## src/rtl/cpu_pkg.sv

```systemverilog
// Shared processor constants: operand width, register-index width and the
// hardwired-zero register index used by the ALU, logic units and register file.
package cpu_pkg;

    localparam int CPU_DATA_WIDTH = 16;
    localparam int CPU_ADDR_WIDTH = 3;
    localparam int CPU_REG_ZERO   = 0;

    // True when an index names the constant-zero register.
    function automatic logic is_reg_zero(input int unsigned idx);
        return (idx == CPU_REG_ZERO);
    endfunction

endpackage

```

## src/rtl/reg_cell.sv

```systemverilog
// One architectural register: a W-bit flop bank with load enable and
// asynchronous active-high clear.
module reg_cell
    import cpu_pkg::*;
#(
    parameter int W = CPU_DATA_WIDTH
) (
    input  logic         clk,
    input  logic         rst,
    input  logic         en,
    input  logic [W-1:0] d,
    output logic [W-1:0] q
);

    logic [W-1:0] q_r;

    // Storage: async clear dominates, otherwise load on enable.
    always_ff @(posedge clk or posedge rst) begin
        if (rst) begin
            q_r <= {W{1'b0}};
        end else if (en) begin
            q_r <= d;
        end else begin
            q_r <= q_r;
        end
    end

    assign q = q_r;

endmodule

```

## src/rtl/register_file.sv

```systemverilog
// Two-read, one-write register file with hardwired-zero R0, optional
// write-to-read bypass and a committed-write counter for debug.
module register_file
    import cpu_pkg::*;
#(
    parameter int DATA_WIDTH = CPU_DATA_WIDTH,
    parameter int ADDR_WIDTH = CPU_ADDR_WIDTH,
    parameter bit BYPASS     = 1'b1
) (
    input  logic                  Clock,
    input  logic                  Reset,
    input  logic                  RegWrite,
    input  logic [ADDR_WIDTH-1:0] WriteReg,
    input  logic [DATA_WIDTH-1:0] WriteData,
    input  logic [ADDR_WIDTH-1:0] ReadReg1,
    input  logic [ADDR_WIDTH-1:0] ReadReg2,
    output logic [DATA_WIDTH-1:0] ReadData1,
    output logic [DATA_WIDTH-1:0] ReadData2,
    output logic [7:0]            WriteCount
);

    localparam int NUM_REGS = 2 ** ADDR_WIDTH;
    localparam logic [ADDR_WIDTH-1:0] ZERO_IDX = ADDR_WIDTH'(CPU_REG_ZERO);

    logic [DATA_WIDTH-1:0] regs_s [NUM_REGS];
    logic                  write_hit_s;
    logic [7:0]            count_r;
    logic [DATA_WIDTH-1:0] rd1_s;
    logic [DATA_WIDTH-1:0] rd2_s;

    assign write_hit_s = RegWrite && !is_reg_zero(32'(WriteReg));
    assign regs_s[ZERO_IDX] = {DATA_WIDTH{1'b0}};

    // Only R0 is constant; every other index gets its own cell.
    for (genvar i = 1; i < NUM_REGS; i++) begin : g_cell
        reg_cell #(.W(DATA_WIDTH)) u_cell (
            .clk (Clock),
            .rst (Reset),
            .en  (RegWrite && (WriteReg == ADDR_WIDTH'(i))),
            .d   (WriteData),
            .q   (regs_s[i])
        );
    end

    // Committed-write counter, wraps silently at 8 bits.
    always_ff @(posedge Clock or posedge Reset) begin
        if (Reset) begin
            count_r <= 8'd0;
        end else if (write_hit_s) begin
            count_r <= count_r + 8'd1;
        end else begin
            count_r <= count_r;
        end
    end

    // Read port A: mux, then zero-index / reset / bypass overrides.
    always_comb begin
        rd1_s = regs_s[ReadReg1];
        if (Reset || (ReadReg1 == ZERO_IDX)) begin
            rd1_s = {DATA_WIDTH{1'b0}};
        end else if (BYPASS && write_hit_s && (ReadReg1 == WriteReg)) begin
            rd1_s = WriteData;
        end else begin
            rd1_s = regs_s[ReadReg1];
        end
    end

    // Read port B: same structure as port A.
    always_comb begin
        rd2_s = regs_s[ReadReg2];
        if (Reset || (ReadReg2 == ZERO_IDX)) begin
            rd2_s = {DATA_WIDTH{1'b0}};
        end else if (BYPASS && write_hit_s && (ReadReg2 == WriteReg)) begin
            rd2_s = WriteData;
        end else begin
            rd2_s = regs_s[ReadReg2];
        end
    end

    assign ReadData1  = rd1_s;
    assign ReadData2  = rd2_s;
    assign WriteCount = count_r;

endmodule

```

## config.mk

```make
export PLATFORM = ihp-sg13g2
export DESIGN_NAME = register_file
export DESIGN_NICKNAME = d
export VERILOG_FILES = /design/src/rtl/cpu_pkg.sv /design/src/rtl/reg_cell.sv /design/src/rtl/register_file.sv
export SDC_FILE = /design/constraint.sdc
export NUM_CORES = 1
export LEC_CHECK = 0
export BUFFER_PORTS_ARGS = -buffer_cell sg13g2_buf_2
export CORE_AREA = 18 18 227 189
export DETAILED_ROUTE_END_ITERATION = 16
export DIE_AREA = 0 0 245 207
export HOLD_SLACK_MARGIN = 0.02
export MAX_ROUTING_LAYER = Metal4
export PLACE_DENSITY = 0.58
export SYNTH_ARGS = -nofsm -noshare
export SYNTH_HDL_FRONTEND = slang
export SYNTH_HIERARCHICAL = 1
export SYNTH_SLANG_ARGS = --single-unit
```

## constraint.sdc

```tcl
create_clock -name Clock -period 0.83 [get_ports Clock]
set_input_delay 0.0415 -clock Clock [delete_from_list [all_inputs] [get_ports Clock]]
set_output_delay 0.0415 -clock Clock [all_outputs]
set_load 0.02 [all_outputs]
```

======== Word level (Yosys, flattened, before mapping) ========
Index checks and enable logic that the tools add are counted.
storage, ports and cells
  output and inout port bits .............. 40
  bits of input ports ..................... 28
  word-level logic and storage cells ...... 48
  register bits after elaboration ......... 120
operators by class
  equal/unequal tests ..................... 9
  magnitude comparators ................... 2
  add/sub/neg operators ................... 1
  bitwise gates (word level) .............. 2
  muxes and demuxes ....................... 10
  reductions and logical operators ........ 16
operator list
  cell                                                 number
  2-to-1 mux 16 bit                                    8
  binary-select mux 16 bit (select 3 bit)              2
  equality test 3 bit, second input constant           4
  logical AND 1 bit                                    10
  logical NOT 3 bit                                    3
  adder 8 x 1 -> 8 bit, second input constant          1
  >= comparator 4 bit, second input constant           2
  inverter 3 -> 4 bit                                  2
  equality test 3 x 2 -> 1 bit, second input constant  2
  equality test 3 bit                                  2
  equality test 3 x 1 -> 1 bit, second input constant  1
  logical OR 1 bit                                     2
  logical NOT 1 bit                                    1

======== Logic depth before layout (Yosys ltp) ========
Gate-level depths: netlist (run 1).
  depth after elaboration ................. 6
  gate-level depth with buffers ........... 8
  mapped depth without buffers ............ 5

======== Cells and area by module ========
Netlist (run 1), hierarchy kept.
by module, submodules not included
  module         area each (um2)  times used  cells each  seq. area each (um2)
  reg_cell       1,181.2          7           35          783.8
  register_file  5,547.2          1           354         391.9

======== Worst setup path before layout (run 1) ========
OpenSTA, ideal clock, no wires.
  kind .................................... register to register
  start point ............................. reg count_r[0] (netlist: WriteCount[0])
  end point ............................... reg count_r[7] (netlist: WriteCount[7])
  period minus slack after synthesis ...... 0.977 ns
  arrival time ............................ 0.852 ns
  cell stages (with the launch flop) ...... 6
  slack ................................... -0.147 ns
  buffers on the path ..................... 0
  required time ........................... 0.706 ns
  cells stage by stage .................... dfrbpq_1 nand3_1 nor2_2 and4_1 nand3_1 xnor2_1
between the ends
  cells in the longest elaborated chain, start to end .. 1
RTL lines
  element                 line                 RTL
  from (decl)             register_file.sv:27  logic [7:0] count_r;
  from (signal assigned)  register_file.sv:50  count_r <= count_r + 8'd1;
  from (signal assigned)  register_file.sv:52  count_r <= count_r;
  adder 8 x 1 -> 8 bit    register_file.sv:50
Every way passes these cells.
A chain may end at the register's enable or synchronous reset.

======== Worst setup path after layout (run 1) ========
  start point ............................. reg g_cell[3].u_cell.q_r[4]
  end point ............................... out ReadData2[4]
between the ends
  cells in the longest elaborated chain, start to end .. 5
RTL lines
  element                                                line                 RTL
  from (decl)                                            reg_cell.sv:15       logic [W-1:0] q_r;
  from (signal assigned)                                 reg_cell.sv:20       q_r <= {W{1'b0}};
  from (signal assigned)                                 reg_cell.sv:24       q_r <= q_r;
  binary-select mux 16 bit (select 3 bit)                register_file.sv:76  rd2_s = regs_s[ReadReg2];
  2-to-1 mux 16 bit (implied by the code) (2 in series)  register_file.sv:76
  2-to-1 mux 16 bit                                      register_file.sv:73  end else if (BYPASS && write_hit_s && (ReadReg2 == WriteReg)) begin
  2-to-1 mux 16 bit                                      register_file.sv:71  if (Reset || (ReadReg2 == ZERO_IDX)) begin
  to (decl)                                              register_file.sv:18  output logic [DATA_WIDTH-1:0] ReadData2,
Every way passes these cells. The select of a mux whose other input is x is not followed.

==> Flow_metrics.wiki, run 1 <==
{| class="wikitable"
! Metric !! Value
|-
| Status || complete, but fails checks
|-
| Violations in the final reports || max-fanout violations, negative setup slack
|-
| Avg Vias per Cell || around 6.5
|-
| Flops & latches, synth || 120
|-
| Main flop type after synthesis || sg13g2_dfrbpq_1
|-
| TritonCTS clock tree || done
|-
| Yosys warning total || 10
|-
| Worst Hold End || g_cell[6].u_cell/q[11]$_DFFE_PP0P_
|-
| GRT overflow || 0
|-
| Endpoints failing setup || 36
|-
| Initial DRC Count || between 300 and 400
|-
| Taps Inserted || 0
|-
| Via Count || 5940
|-
| Global-route usage over all layers || 0.118
|-
| ANT cells || 0
|-
| Final count of hold timing violations || 0
|-
| Weighted congestion at the end of routability-driven global placement || ~0.58
|-
| Final Critical Period || around 1300 ps
|-
| Net count of the finished layout || 934
|-
| Skew final || roughly 0.75 ps
|-
| Area enclosed by the die boundary || ~0.051 mm2
|-
| Startpoint of the worst hold path || WriteData[11]
|-
| Final core utilization || 0.505
|-
| Number of max-cap violations || 0
|-
| Standard cell core area || between 0.03 and 0.04 mm2
|-
| Final std cells w/o fill || just over 900
|-
| Maximum resistive drop on vdd || 21.0 mV
|-
| Via count of the first global-routing pass || between 6000 and 7000
|-
| Cells after Synth || 599
|-
| Length in cells of the worst reg-to-reg path || 13
|-
| Critical path class || flip-flop to output pin
|-
| Post-route DRC violation count || 0
|-
| Fillers || around 1900
|-
| I/O Pins || 68
|-
| Power per cell area || about 1300 mW/mm2
|-
| Port Buf Inserts || 67
|-
| Cell Count Post-Placement || roughly 810
|-
| Detail-routed net length per standard cell || roughly 35 um
|-
| Wire length of the first global-routing pass || between 40000 and 50000 um
|-
| Placed wire-length estimate after detailed placement || 23700 um
|-
| Post-synthesis net count || approximately 630
|-
| Pre-Repair DR Iteration Count || 4
|-
| Worst slack at placement || -275 ps
|-
| Actual transition at the worst max-transition pin || approximately 220 ps
|-
| GR peak layer || Metal2
|-
| Netlist area before placement || around 0.014 mm2
|-
| Effective utilization at floorplan || 0.390
|-
| Hold Path Depth || 3
|-
| Dominant cell by count in the synthesized netlist || sg13g2_dfrbpq_1
|-
| Worst r2r src || g_cell[6].u_cell/q[3]$_DFFE_PP0P_
|-
| Antenna violations before repair || 0
|-
| Worst setup slack after layout || -425 ps
|-
| Grt Metal4 use || 0.000969
|-
| Register area share after synthesis || 0.426
|-
| Metal3 Use GR || 0.135
|-
| Worst Setup End Kind || output pin
|-
| Die height || 207 um
|-
| Achievable frequency || around 800 MHz
|-
| Clock latency on the worst-skew pair || about 370 ps
|-
| Top cells by area in the synthesized netlist || sg13g2_dfrbpq_1 43%, sg13g2_mux2_1 13%, sg13g2_mux4_1 8.8%
|-
| Period Utilization, post-route || 1.51
|-
| RSZ-0062 raised after global routing || true
|-
| Rel. slew slack || 0.914
|-
| Count of unique library cells instantiated by Yosys || 28
|-
| Number of buffers created by CTS || 49
|-
| Final Slew Violations || 0
|-
| H-tree Lvls || 5
|-
| List of most frequent post-synthesis cells || 120 x sg13g2_dfrbpq_1, 102 x sg13g2_mux2_1, 42 x sg13g2_mux2_2
|-
| X dimension of the die || between 200 and 250 um
|-
| CP Data Required Time || between 700 and 800 ps
|-
| Pin count of the biggest net entering global routing || 17
|-
| Clock sink count || 120
|-
| Pins over their fanout limit || 1
|-
| Number of standard-cell rows in the floorplan || 45
|-
| Worst-case clock buffer depth || 3
|-
| Final ANT Viol Nets || 0
|-
| HP Class || input pin to flip-flop
|-
| Area share of the largest cell type after synthesis || 0.426
|-
| Metal2 Usage GRT || 0.212
|-
| CTS root buf || sg13g2_buf_8
|-
| Area Overhead vs Synth || 29.5%
|-
| Standby leakage power || approximately 1300 nW
|-
| Clock Pin Slew Worst Setup and Hold Paths || approximately 20 ps
|-
| Aggregate routed wire length || between 30000 and 40000 um
|-
| Arrival time worst endpoint || between 1000 and 1500 ps
|-
| Top cell type by total area after synthesis || sg13g2_dfrbpq_1
|-
| Maximum fanout count along the critical path || 3
|-
| Post-synthesis area per instance || 23.1 um2
|-
| End of the worst register-to-register path || g_cell[6].u_cell/q[3]$_DFFE_PP0P_
|-
| Kind of launch point of the worst setup path || flip-flop
|-
| R2r setup slk || -410 ps
|-
| Ratio of cells with drive above 1 in the final layout || 0.484
|}
-- state kept, by name, summed over array words and instances (netlist names) --
register and count:
WriteCount 8, g_cell.u_cell/q 112
-- through the flow --
step / power (mW) / instance area, um2 / hold WS [ps] / setup TNS, ps
6_report: 22.8 / 17900 / 39.8 / -11880
5_1_grt: 23.6 / 17900 / 34.8 / -14910
4_1_cts: 22.6 / 17700 / 20.5 / -12830
3_5_place_dp: 14.0 / 15400 / 278 / -20410
3_3_place_gp: 13.9 / 15400 / 271 / -18860
2_1_floorplan: 12.6 / 13800 / 171 / -104
-- per-layer routing --
layer   vias to the layer above  wire (um)
Metal1                     2915          -
Metal2                     2873      16900
Metal3                      152      14200
Metal4                        0       1160
Metal5                        -          0
-- worst max-delay path by stage --
stage               cells after the start                              start                         to
finish                                  6  g_cell[3].u_cell/q[4]$_DFFE_PP0P_               ReadData2[4]
global route                            6  g_cell[3].u_cell/q[4]$_DFFE_PP0P_               ReadData1[4]
CTS                                     6  g_cell[3].u_cell/q[4]$_DFFE_PP0P_               ReadData1[4]
detailed placement                      9                        ReadReg1[0]               ReadData1[2]
global placement                        9                        ReadReg1[0]               ReadData1[2]
floorplan                               5          WriteCount[0]$_DFFE_PP0P_  WriteCount[7]$_DFFE_PP0P_
-- layout by cell type, fill, tap and decap left out, drive strengths merged, types with 4 or more instances in the layout --
cell / count
a22oi: 32
buf: 344
dfrbpq: 120
dlygate4sd3: 18
inv: 16
mux2: 144
mux4: 32
nand2: 37
nor2: 71
nor2b: 4
nor3: 36
o21ai: 32
xnor2: 11
-- cell families (layout without fill, tap and decap cells) --
kind of cell / after synthesis / after routing / synth area share
flip-flops: 120 / 120 / 0.426
multiplexers: 176 / 176 / 0.283
buffers and inverters: 64 / 378 / 0.114
AND/OR/NAND/NOR: 161 / 161 / 0.117
XOR/XNOR: 14 / 14 / 0.0147
AO/OA/AOI/OAI: 64 / 64 / 0.0461
-- cell type report --
type                            count  area [um2]  share of cell area
Inverter                            8        43.5             0.00243
Clock inverter                      8        43.5             0.00243
Clock buffer                       50        1510              0.0845
Sequential cell                   120        6030               0.337
Multi-Input combinational cell    415        6500               0.363
Timing Repair Buffer              312        3760               0.210
-- what timing repair did --
item,4_1_cts,5_1_grt
setup buffers,28,6
resized for setup,96,36
hold buffers,18,0
hold endpoints to repair,47,0
pin swaps,91,53
endpoints found under the setup margin,35,40
-- where the power goes --
group	internal [mW]	total [mW]	switching, mW
registers	9.70	10.4	0.666
logic	2.57	4.38	1.80
clock network	5.75	8.07	2.32
-- critical path, cell delays in order, from the launching register on --
cell and delay (ps):
sg13g2_dfrbpq_2 190, sg13g2_mux2_1 100, sg13g2_a22oi_1 60, sg13g2_o21ai_1 160, sg13g2_nor2_2 60, sg13g2_nor3_2 130, sg13g2_buf_2 140
Power figures use the tool's default switching activity.
==> run 2, diff against run 1 <==
--- a/config.mk
+++ b/config.mk
@@ -11,7 +11,7 @@
 export DIE_AREA = 0 0 245 207
 export HOLD_SLACK_MARGIN = 0.02
 export MAX_ROUTING_LAYER = Metal4
-export PLACE_DENSITY = 0.58
+export PLACE_DENSITY_LB_ADDON = 0.1
 export SYNTH_ARGS = -nofsm -noshare
 export SYNTH_HDL_FRONTEND = slang
 export SYNTH_HIERARCHICAL = 1
==> constraint.sdc (replaced) <==
create_clock -name Clock -period 1.03 [get_ports Clock]
set_input_delay 0.0515 -clock Clock [delete_from_list [all_inputs] [get_ports Clock]]
set_output_delay 0.0515 -clock Clock [all_outputs]
set_load 0.02 [all_outputs]
==> run 2 against run 1 <==
Core utilization is 2.4 points lower. The run still ends with max-fanout violations, negative setup slack unresolved. Sequential power fell by 20%. Register-to-register slack improved by 470 ps. Cell area down 4.7%. Sequential share of layout area increased by 1.5 points. Clock power shrank 20%. Cell count is 9.6% lower. Wire length down 3.9%. Critical path depth stayed put.
==> Flow_metrics.wiki, run 2 (synthesized netlist as in run 1, its figures left out) <==
{| class="wikitable"
! Metric !! Value
|-
| Standby leakage power || ~1300 nW
|-
| Taps Inserted || 0
|-
| Endpoints failing setup || 32
|-
| Maximum fanout count along the critical path || 3
|-
| Rel. slew slack || 0.872
|-
| Weighted congestion at the end of routability-driven global placement || slightly below 0.6
|-
| Aggregate routed wire length || a little over 30000 um
|-
| Power per cell area || ~1000 mW/mm2
|-
| Pins over their fanout limit || 1
|-
| Arrival time worst endpoint || about 1200 ps
|-
| Kind of launch point of the worst setup path || flip-flop
|-
| Net count of the finished layout || 847
|-
| Final instance area || 0.0171 mm2
|-
| Avg Vias per Cell || ~6.4
|-
| Number of buffers created by CTS || 49
|-
| Maximum resistive drop on vdd || 19.8 mV
|-
| Standard cell core area || about 0.035 mm2
|-
| RSZ-0062 raised after global routing || true
|-
| Wire length of the first global-routing pass || roughly 47000 um
|-
| Via Count || 5302
|-
| Status || complete, but fails checks
|-
| Skew final || about 2.7 ps
|-
| GRT overflow || 0
|-
| Die height || 207 um
|-
| Clock Pin Slew Worst Setup and Hold Paths || ~30 ps
|-
| Setup TNS after final layout || -5200 ps
|-
| Flip-flop count of the largest register after layout || approximately 110
|-
| Critical path class || flip-flop to output pin
|-
| Critical Path, Cell by Cell || mux2_1, a22oi_1, o21ai_1, nor2_2, nor3_2, buf_2
|-
| Final count of hold timing violations || 0
|-
| Actual transition at the worst max-transition pin || 321 ps
|-
| Slowest cell on the critical path || sg13g2_dfrbpq_2
|-
| Cell Count Post-Placement || between 700 and 800
|-
| Clock sink count || 120
|-
| Global-route usage over all layers || 0.115
|-
| Worst-case clock buffer depth || 3
|-
| Via count of the first global-routing pass || just over 6000
|-
| Period Utilization, post-route || 1.20
|-
| Biggest cell delay along the critical path || between 150 and 200 ps
|-
| Worst Setup End Kind || output pin
|-
| Initial DRC Count || about 210
|-
| CTS root buf || sg13g2_buf_8
|-
| Post-route DRC violation count || 0
|-
| CP Data Required Time || between 900 and 1000 ps
|-
| Placed wire-length estimate after detailed placement || 24200 um
|-
| Number of standard-cell rows in the floorplan || 45
|-
| I/O Pins || slightly below 70
|-
| Ratio of cells with drive above 1 in the final layout || 0.482
|-
| Pre-Repair DR Iteration Count || 4
|-
| Port Buf Inserts || 67
|-
| Worst setup slack after layout || -202 ps
|-
| ANT cells || 0
|-
| Instance area after placement || 0.0149 mm2
|-
| Achievable frequency || between 800 and 900 MHz
|-
| Effective utilization at floorplan || 0.390
|-
| Most used cells in the layout excluding fill and tap cells || 102 x sg13g2_mux2_1, 88 x sg13g2_buf_2, 79 x sg13g2_buf_8, 66 x sg13g2_dfrbpq_2, 63 x sg13g2_buf_1
|-
| Pin count of the biggest net entering global routing || 17
|-
| H-tree Lvls || 5
|-
| Detail-routed net length per standard cell || 37.6 um
|-
| Clock latency on the worst-skew pair || 360 ps
|-
| Final core utilization || 0.481
|-
| Antenna violations before repair || 0
|-
| X dimension of the die || 245 um
|-
| Area Overhead vs Synth || 23.4%
|-
| Final Slew Violations || 0
|-
| Violations in the final reports || max-fanout violations, negative setup slack
|-
| Final Critical Period || roughly 1200 ps
|-
| TritonCTS clock tree || done
|-
| Final ANT Viol Nets || 0
|-
| HP Class || input pin to asynchronous set/reset pin
|-
| Final Power || approximately 18 mW
|-
| Area enclosed by the die boundary || slightly above 0.05 mm2
|-
| Leading cell type in the layout, fill and taps excluded || sg13g2_mux2_1
|-
| Number of max-cap violations || 0
|-
| Final std cells w/o fill || around 830
|}
-- run 2: worst paths after layout --
path,from,slack [ps],endpoint,cells past startpoint
setup reg to reg,WriteCount[1]$_DFFE_PP0P_,60,WriteCount[7]$_DFFE_PP0P_,5
hold / removal,Reset,60,g_cell[3].u_cell/q[2]$_DFFE_PP0P_,2
setup / recovery,g_cell[3].u_cell/q[6]$_DFFE_PP0P_,-200,ReadData1[6],6
hold reg to reg,WriteCount[7]$_DFFE_PP0P_,280,WriteCount[7]$_DFFE_PP0P_,1
min in group Clock,WriteData[11],70,g_cell[7].u_cell/q[11]$_DFFE_PP0P_,3
max in group asynchronous,Reset,570,g_cell[5].u_cell/q[7]$_DFFE_PP0P_,4
-- run 2: through the flow --
step	hold slack, ps	worst slack, ps
after global placement	273	-97.9
after detailed placement	278	-98.6
after CTS	37.5	-276
after floorplan	181	53.4
final	58.5	-202
after global routing	36.6	-342
-- run 2: repair_timing --
item | CTS | global route
setup buffers | 14 | 4
pin swaps | 80 | 41
hold endpoints to repair | 44 | 0
gates resized for setup | 78 | 12
endpoints found under the setup margin | 32 | 34
hold buffers | 12 | 0
-- run 2: layout make-up --
class / instances / area, um2
fillers: 1978 / 18400
multi-input cells: 415 / 6480
repair buffers: 225 / 2980
clock buffers: 49 / 1500
inverters: 8 / 43.5
flip-flops and latches: 120 / 6000
clock inverters: 8 / 43.5
-- run 2: report_power, final --
part	switching (mW)	internal [mW]
combinational	1.29	1.70
sequential	0.537	7.78
clock	1.82	4.62
total	3.65	14.1
-- run 2: routing by layer --
layer / wire (um) / GRT usage
Metal5: 0 / -
Metal4: 423 / 0
Metal3: 14300 / 0.136
Metal2: 16300 / 0.202
-- run 2: critical path: cells and delay by family, from the launching register on --
kind | cells | cell delay [ps]
and+or+nand+nor | 2 | 140
muxes | 1 | 100
DFF | 1 | 190
AOI/OAI and AO/OA | 2 | 270
buffers and inverters | 1 | 120
==> run 3, diff against run 2 <==
--- a/config.mk
+++ b/config.mk
@@ -6,9 +6,9 @@
 export NUM_CORES = 1
 export LEC_CHECK = 0
 export BUFFER_PORTS_ARGS = -buffer_cell sg13g2_buf_2
-export CORE_AREA = 18 18 227 189
+export CORE_AREA = 35 35 214 181
 export DETAILED_ROUTE_END_ITERATION = 16
-export DIE_AREA = 0 0 245 207
+export DIE_AREA = 0 0 249 216
 export HOLD_SLACK_MARGIN = 0.02
 export MAX_ROUTING_LAYER = Metal4
 export PLACE_DENSITY_LB_ADDON = 0.1
==> run 3 against run 2 <==
Worst hold slack lost 21 ps. The run still ends with max-fanout violations, negative setup slack unresolved. Critical path depth is the same. Register-to-register slack gained 40 ps. Cell area shrank 0.66%.
==> Flow_metrics.wiki, run 3 (synthesized netlist as in run 1, its figures left out) <==
{| class="wikitable"
! Metric !! Value
|-
| I/O Pins || 68
|-
| Instance area after placement || 0.0147 mm2
|-
| Maximum resistive drop on vdd || approximately 26 mV
|-
| Actual transition at the worst max-transition pin || around 240 ps
|-
| Violations in the final reports || max-fanout violations, negative setup slack
|-
| Final std cells w/o fill || about 830
|-
| CP Data Required Time || around 1000 ps
|-
| HP Class || input pin to flip-flop
|-
| Worst slack at placement || -70.6 ps
|-
| Standby leakage power || between 600 and 700 nW
|-
| Skew final || 4.33 ps
|-
| Length in cells of the worst reg-to-reg path || 5
|-
| Number of logic stages on the critical path including buffering || 6
|-
| Number of standard-cell rows in the floorplan || 37
|-
| Worst-case clock buffer depth || 3
|-
| Critical Path, Cell by Cell || mux4_1, nand2_2, o21ai_1, nor2_2, nor3_2, buf_8
|-
| Period Utilization, post-route || 1.21
|-
| RSZ-0062 raised after global routing || true
|-
| Status || complete, but fails checks
|-
| Power per cell area || between 1000 and 1500 mW/mm2
|-
| Clock Pin Slew Worst Setup and Hold Paths || around 20 ps
|-
| Worst Setup End Kind || output pin
|-
| Maximum fanout count along the critical path || 3
|-
| Fillers || between 1000 and 1500
|-
| TritonCTS clock tree || done
|-
| Cell Count Post-Placement || 742
|-
| Flip-flop count of the largest register after layout || 112
|-
| Final core utilization || 0.678
|-
| Number of buffers created by CTS || approximately 50
|-
| Final count of hold timing violations || 0
|-
| Worst setup slack after layout || -217 ps
|-
| Pin count of the biggest net entering global routing || 17
|-
| Port Buf Inserts || 67
|-
| Post-route DRC violation count || 0
|-
| Via Count || 5564
|-
| Antenna violations before repair || 0
|-
| Buffers & Inverters on Critical Path || 1
|-
| Placed wire-length estimate after detailed placement || between 20000 and 25000 um
|-
| Metal3 Use GR || 0.123
|-
| Achievable frequency || 802 MHz
|-
| Final ANT Viol Nets || 0
|-
| Clock latency on the worst-skew pair || between 300 and 400 ps
|-
| Standard cell core area || between 0.02 and 0.025 mm2
|-
| Ratio of cells with drive above 1 in the final layout || 0.519
|-
| Aggregate routed wire length || 31800 um
|-
| Pins over their fanout limit || 1
|-
| Final Critical Period || about 1200 ps
|-
| Most used cells in the layout excluding fill and tap cells || 102 x sg13g2_mux2_1, 98 x sg13g2_buf_2, 94 x sg13g2_dfrbpq_2, 70 x sg13g2_buf_1, 69 x sg13g2_buf_8
|-
| Final Power || 17.9 mW
|-
| Critical path class || flip-flop to output pin
|-
| Avg Vias per Cell || about 6.7
|-
| Leading cell type in the layout, fill and taps excluded || sg13g2_mux2_1
|-
| X dimension of the die || between 200 and 250 um
|-
| Area Overhead vs Synth || 22.6%
|-
| Endpoints failing setup || 32
|-
| Global-route usage over all layers || 0.105
|-
| GR peak layer || Metal2
|-
| Effective utilization at floorplan || 0.553
|-
| Pre-Repair DR Iteration Count || 4
|-
| Cell type group with the largest total delay on the critical path || simple AND/OR/NAND/NOR gates
|-
| Final Slew Violations || 0
|-
| Kind of launch point of the worst setup path || flip-flop
|-
| Rel. slew slack || 0.902
|-
| Hold Path Depth || 3
|-
| Arrival time worst endpoint || 1200 ps
|-
| Biggest cell delay along the critical path || 190 ps
|-
| Final instance area || about 0.017 mm2
|-
| GRT overflow || 0
|-
| Slowest cell on the critical path || sg13g2_dfrbpq_2
|-
| Grt Metal4 use || 0.000312
|-
| Initial DRC Count || roughly 260
|-
| CTS root buf || sg13g2_buf_8
|-
| Metal2 Usage GRT || 0.186
|-
| Clock sink count || 120
|-
| Detail-routed net length per standard cell || roughly 38 um
|-
| Taps Inserted || 0
|-
| Number of max-cap violations || 0
|-
| ANT cells || 0
|-
| Die height || 216 um
|-
| H-tree Lvls || 5
|-
| Net count of the finished layout || ~860
|-
| Via count of the first global-routing pass || 5985
|-
| Weighted congestion at the end of routability-driven global placement || 0.576
|-
| Area enclosed by the die boundary || ~0.054 mm2
|-
| Wire length of the first global-routing pass || roughly 47000 um
|}
[run 3: worst paths after layout]
check	from	end	slack (ps)
max	g_cell[7].u_cell/q[11]$_DFFE_PP0P_	ReadData2[11]	-220
min	WriteData[4]	g_cell[2].u_cell/q[4]$_DFFE_PP0P_	40
max reg2reg	WriteCount[1]$_DFFE_PP0P_	WriteCount[7]$_DFFE_PP0P_	100
min reg2reg	WriteCount[4]$_DFFE_PP0P_	WriteCount[4]$_DFFE_PP0P_	290
max in group asynchronous	Reset	g_cell[7].u_cell/q[9]$_DFFE_PP0P_	350
min in group asynchronous	Reset	g_cell[1].u_cell/q[1]$_DFFE_PP0P_	50
[run 3: layout make-up]
| class | count | area [um2] | share of cell area |
|---|---|---|---|
| Clock inverter | 8 | 43.5 | 0.00257 |
| Multi-Input combinational cell | 415 | 6500 | 0.384 |
| Inverter | 8 | 43.5 | 0.00257 |
| Timing Repair Buffer | 234 | 2800 | 0.165 |
| Clock buffer | 49 | 1500 | 0.0888 |
| Sequential cell | 120 | 6050 | 0.357 |
[run 3: what timing repair did]
item                       in CTS  in global routing
setup endpoints to repair      32                 33
gates resized for setup        95                 31
pin swaps                      78                 44
hold buffers                   13                  0
hold endpoints to repair       35                  0
setup buffers                  16                  6
[run 3: worst reg2reg max path, delay by kind of cell, from the launching register on]
family | cells | stage delay [ps]
DFF | 1 | 210
and+or+nand+nor | 4 | 490
xor gates and xnor gates | 1 | 110
[run 3: report_power, final]
group / internal, mW / switching, mW
combinational: 1.69 / 1.33
sequential: 7.83 / 0.575
clock: 4.62 / 1.88
total: 14.1 / 3.79
[run 3: stage by stage]
step | TNS [ps] | hold WS [ps]
after CTS | -5910 | 23.2
after global placement | -1150 | 270
final | -5090 | 37.5
after detailed placement | -1590 | 276
after global routing | -7540 | 39.3
after floorplan | 0 | 181
[run 3: routing by layer]
layer | vias to the layer above | wire length (um)
Metal4 | 0 | 642
Metal1 | 2756 | -
Metal2 | 2693 | 17500
Metal5 | - | 0
Metal3 | 115 | 13700
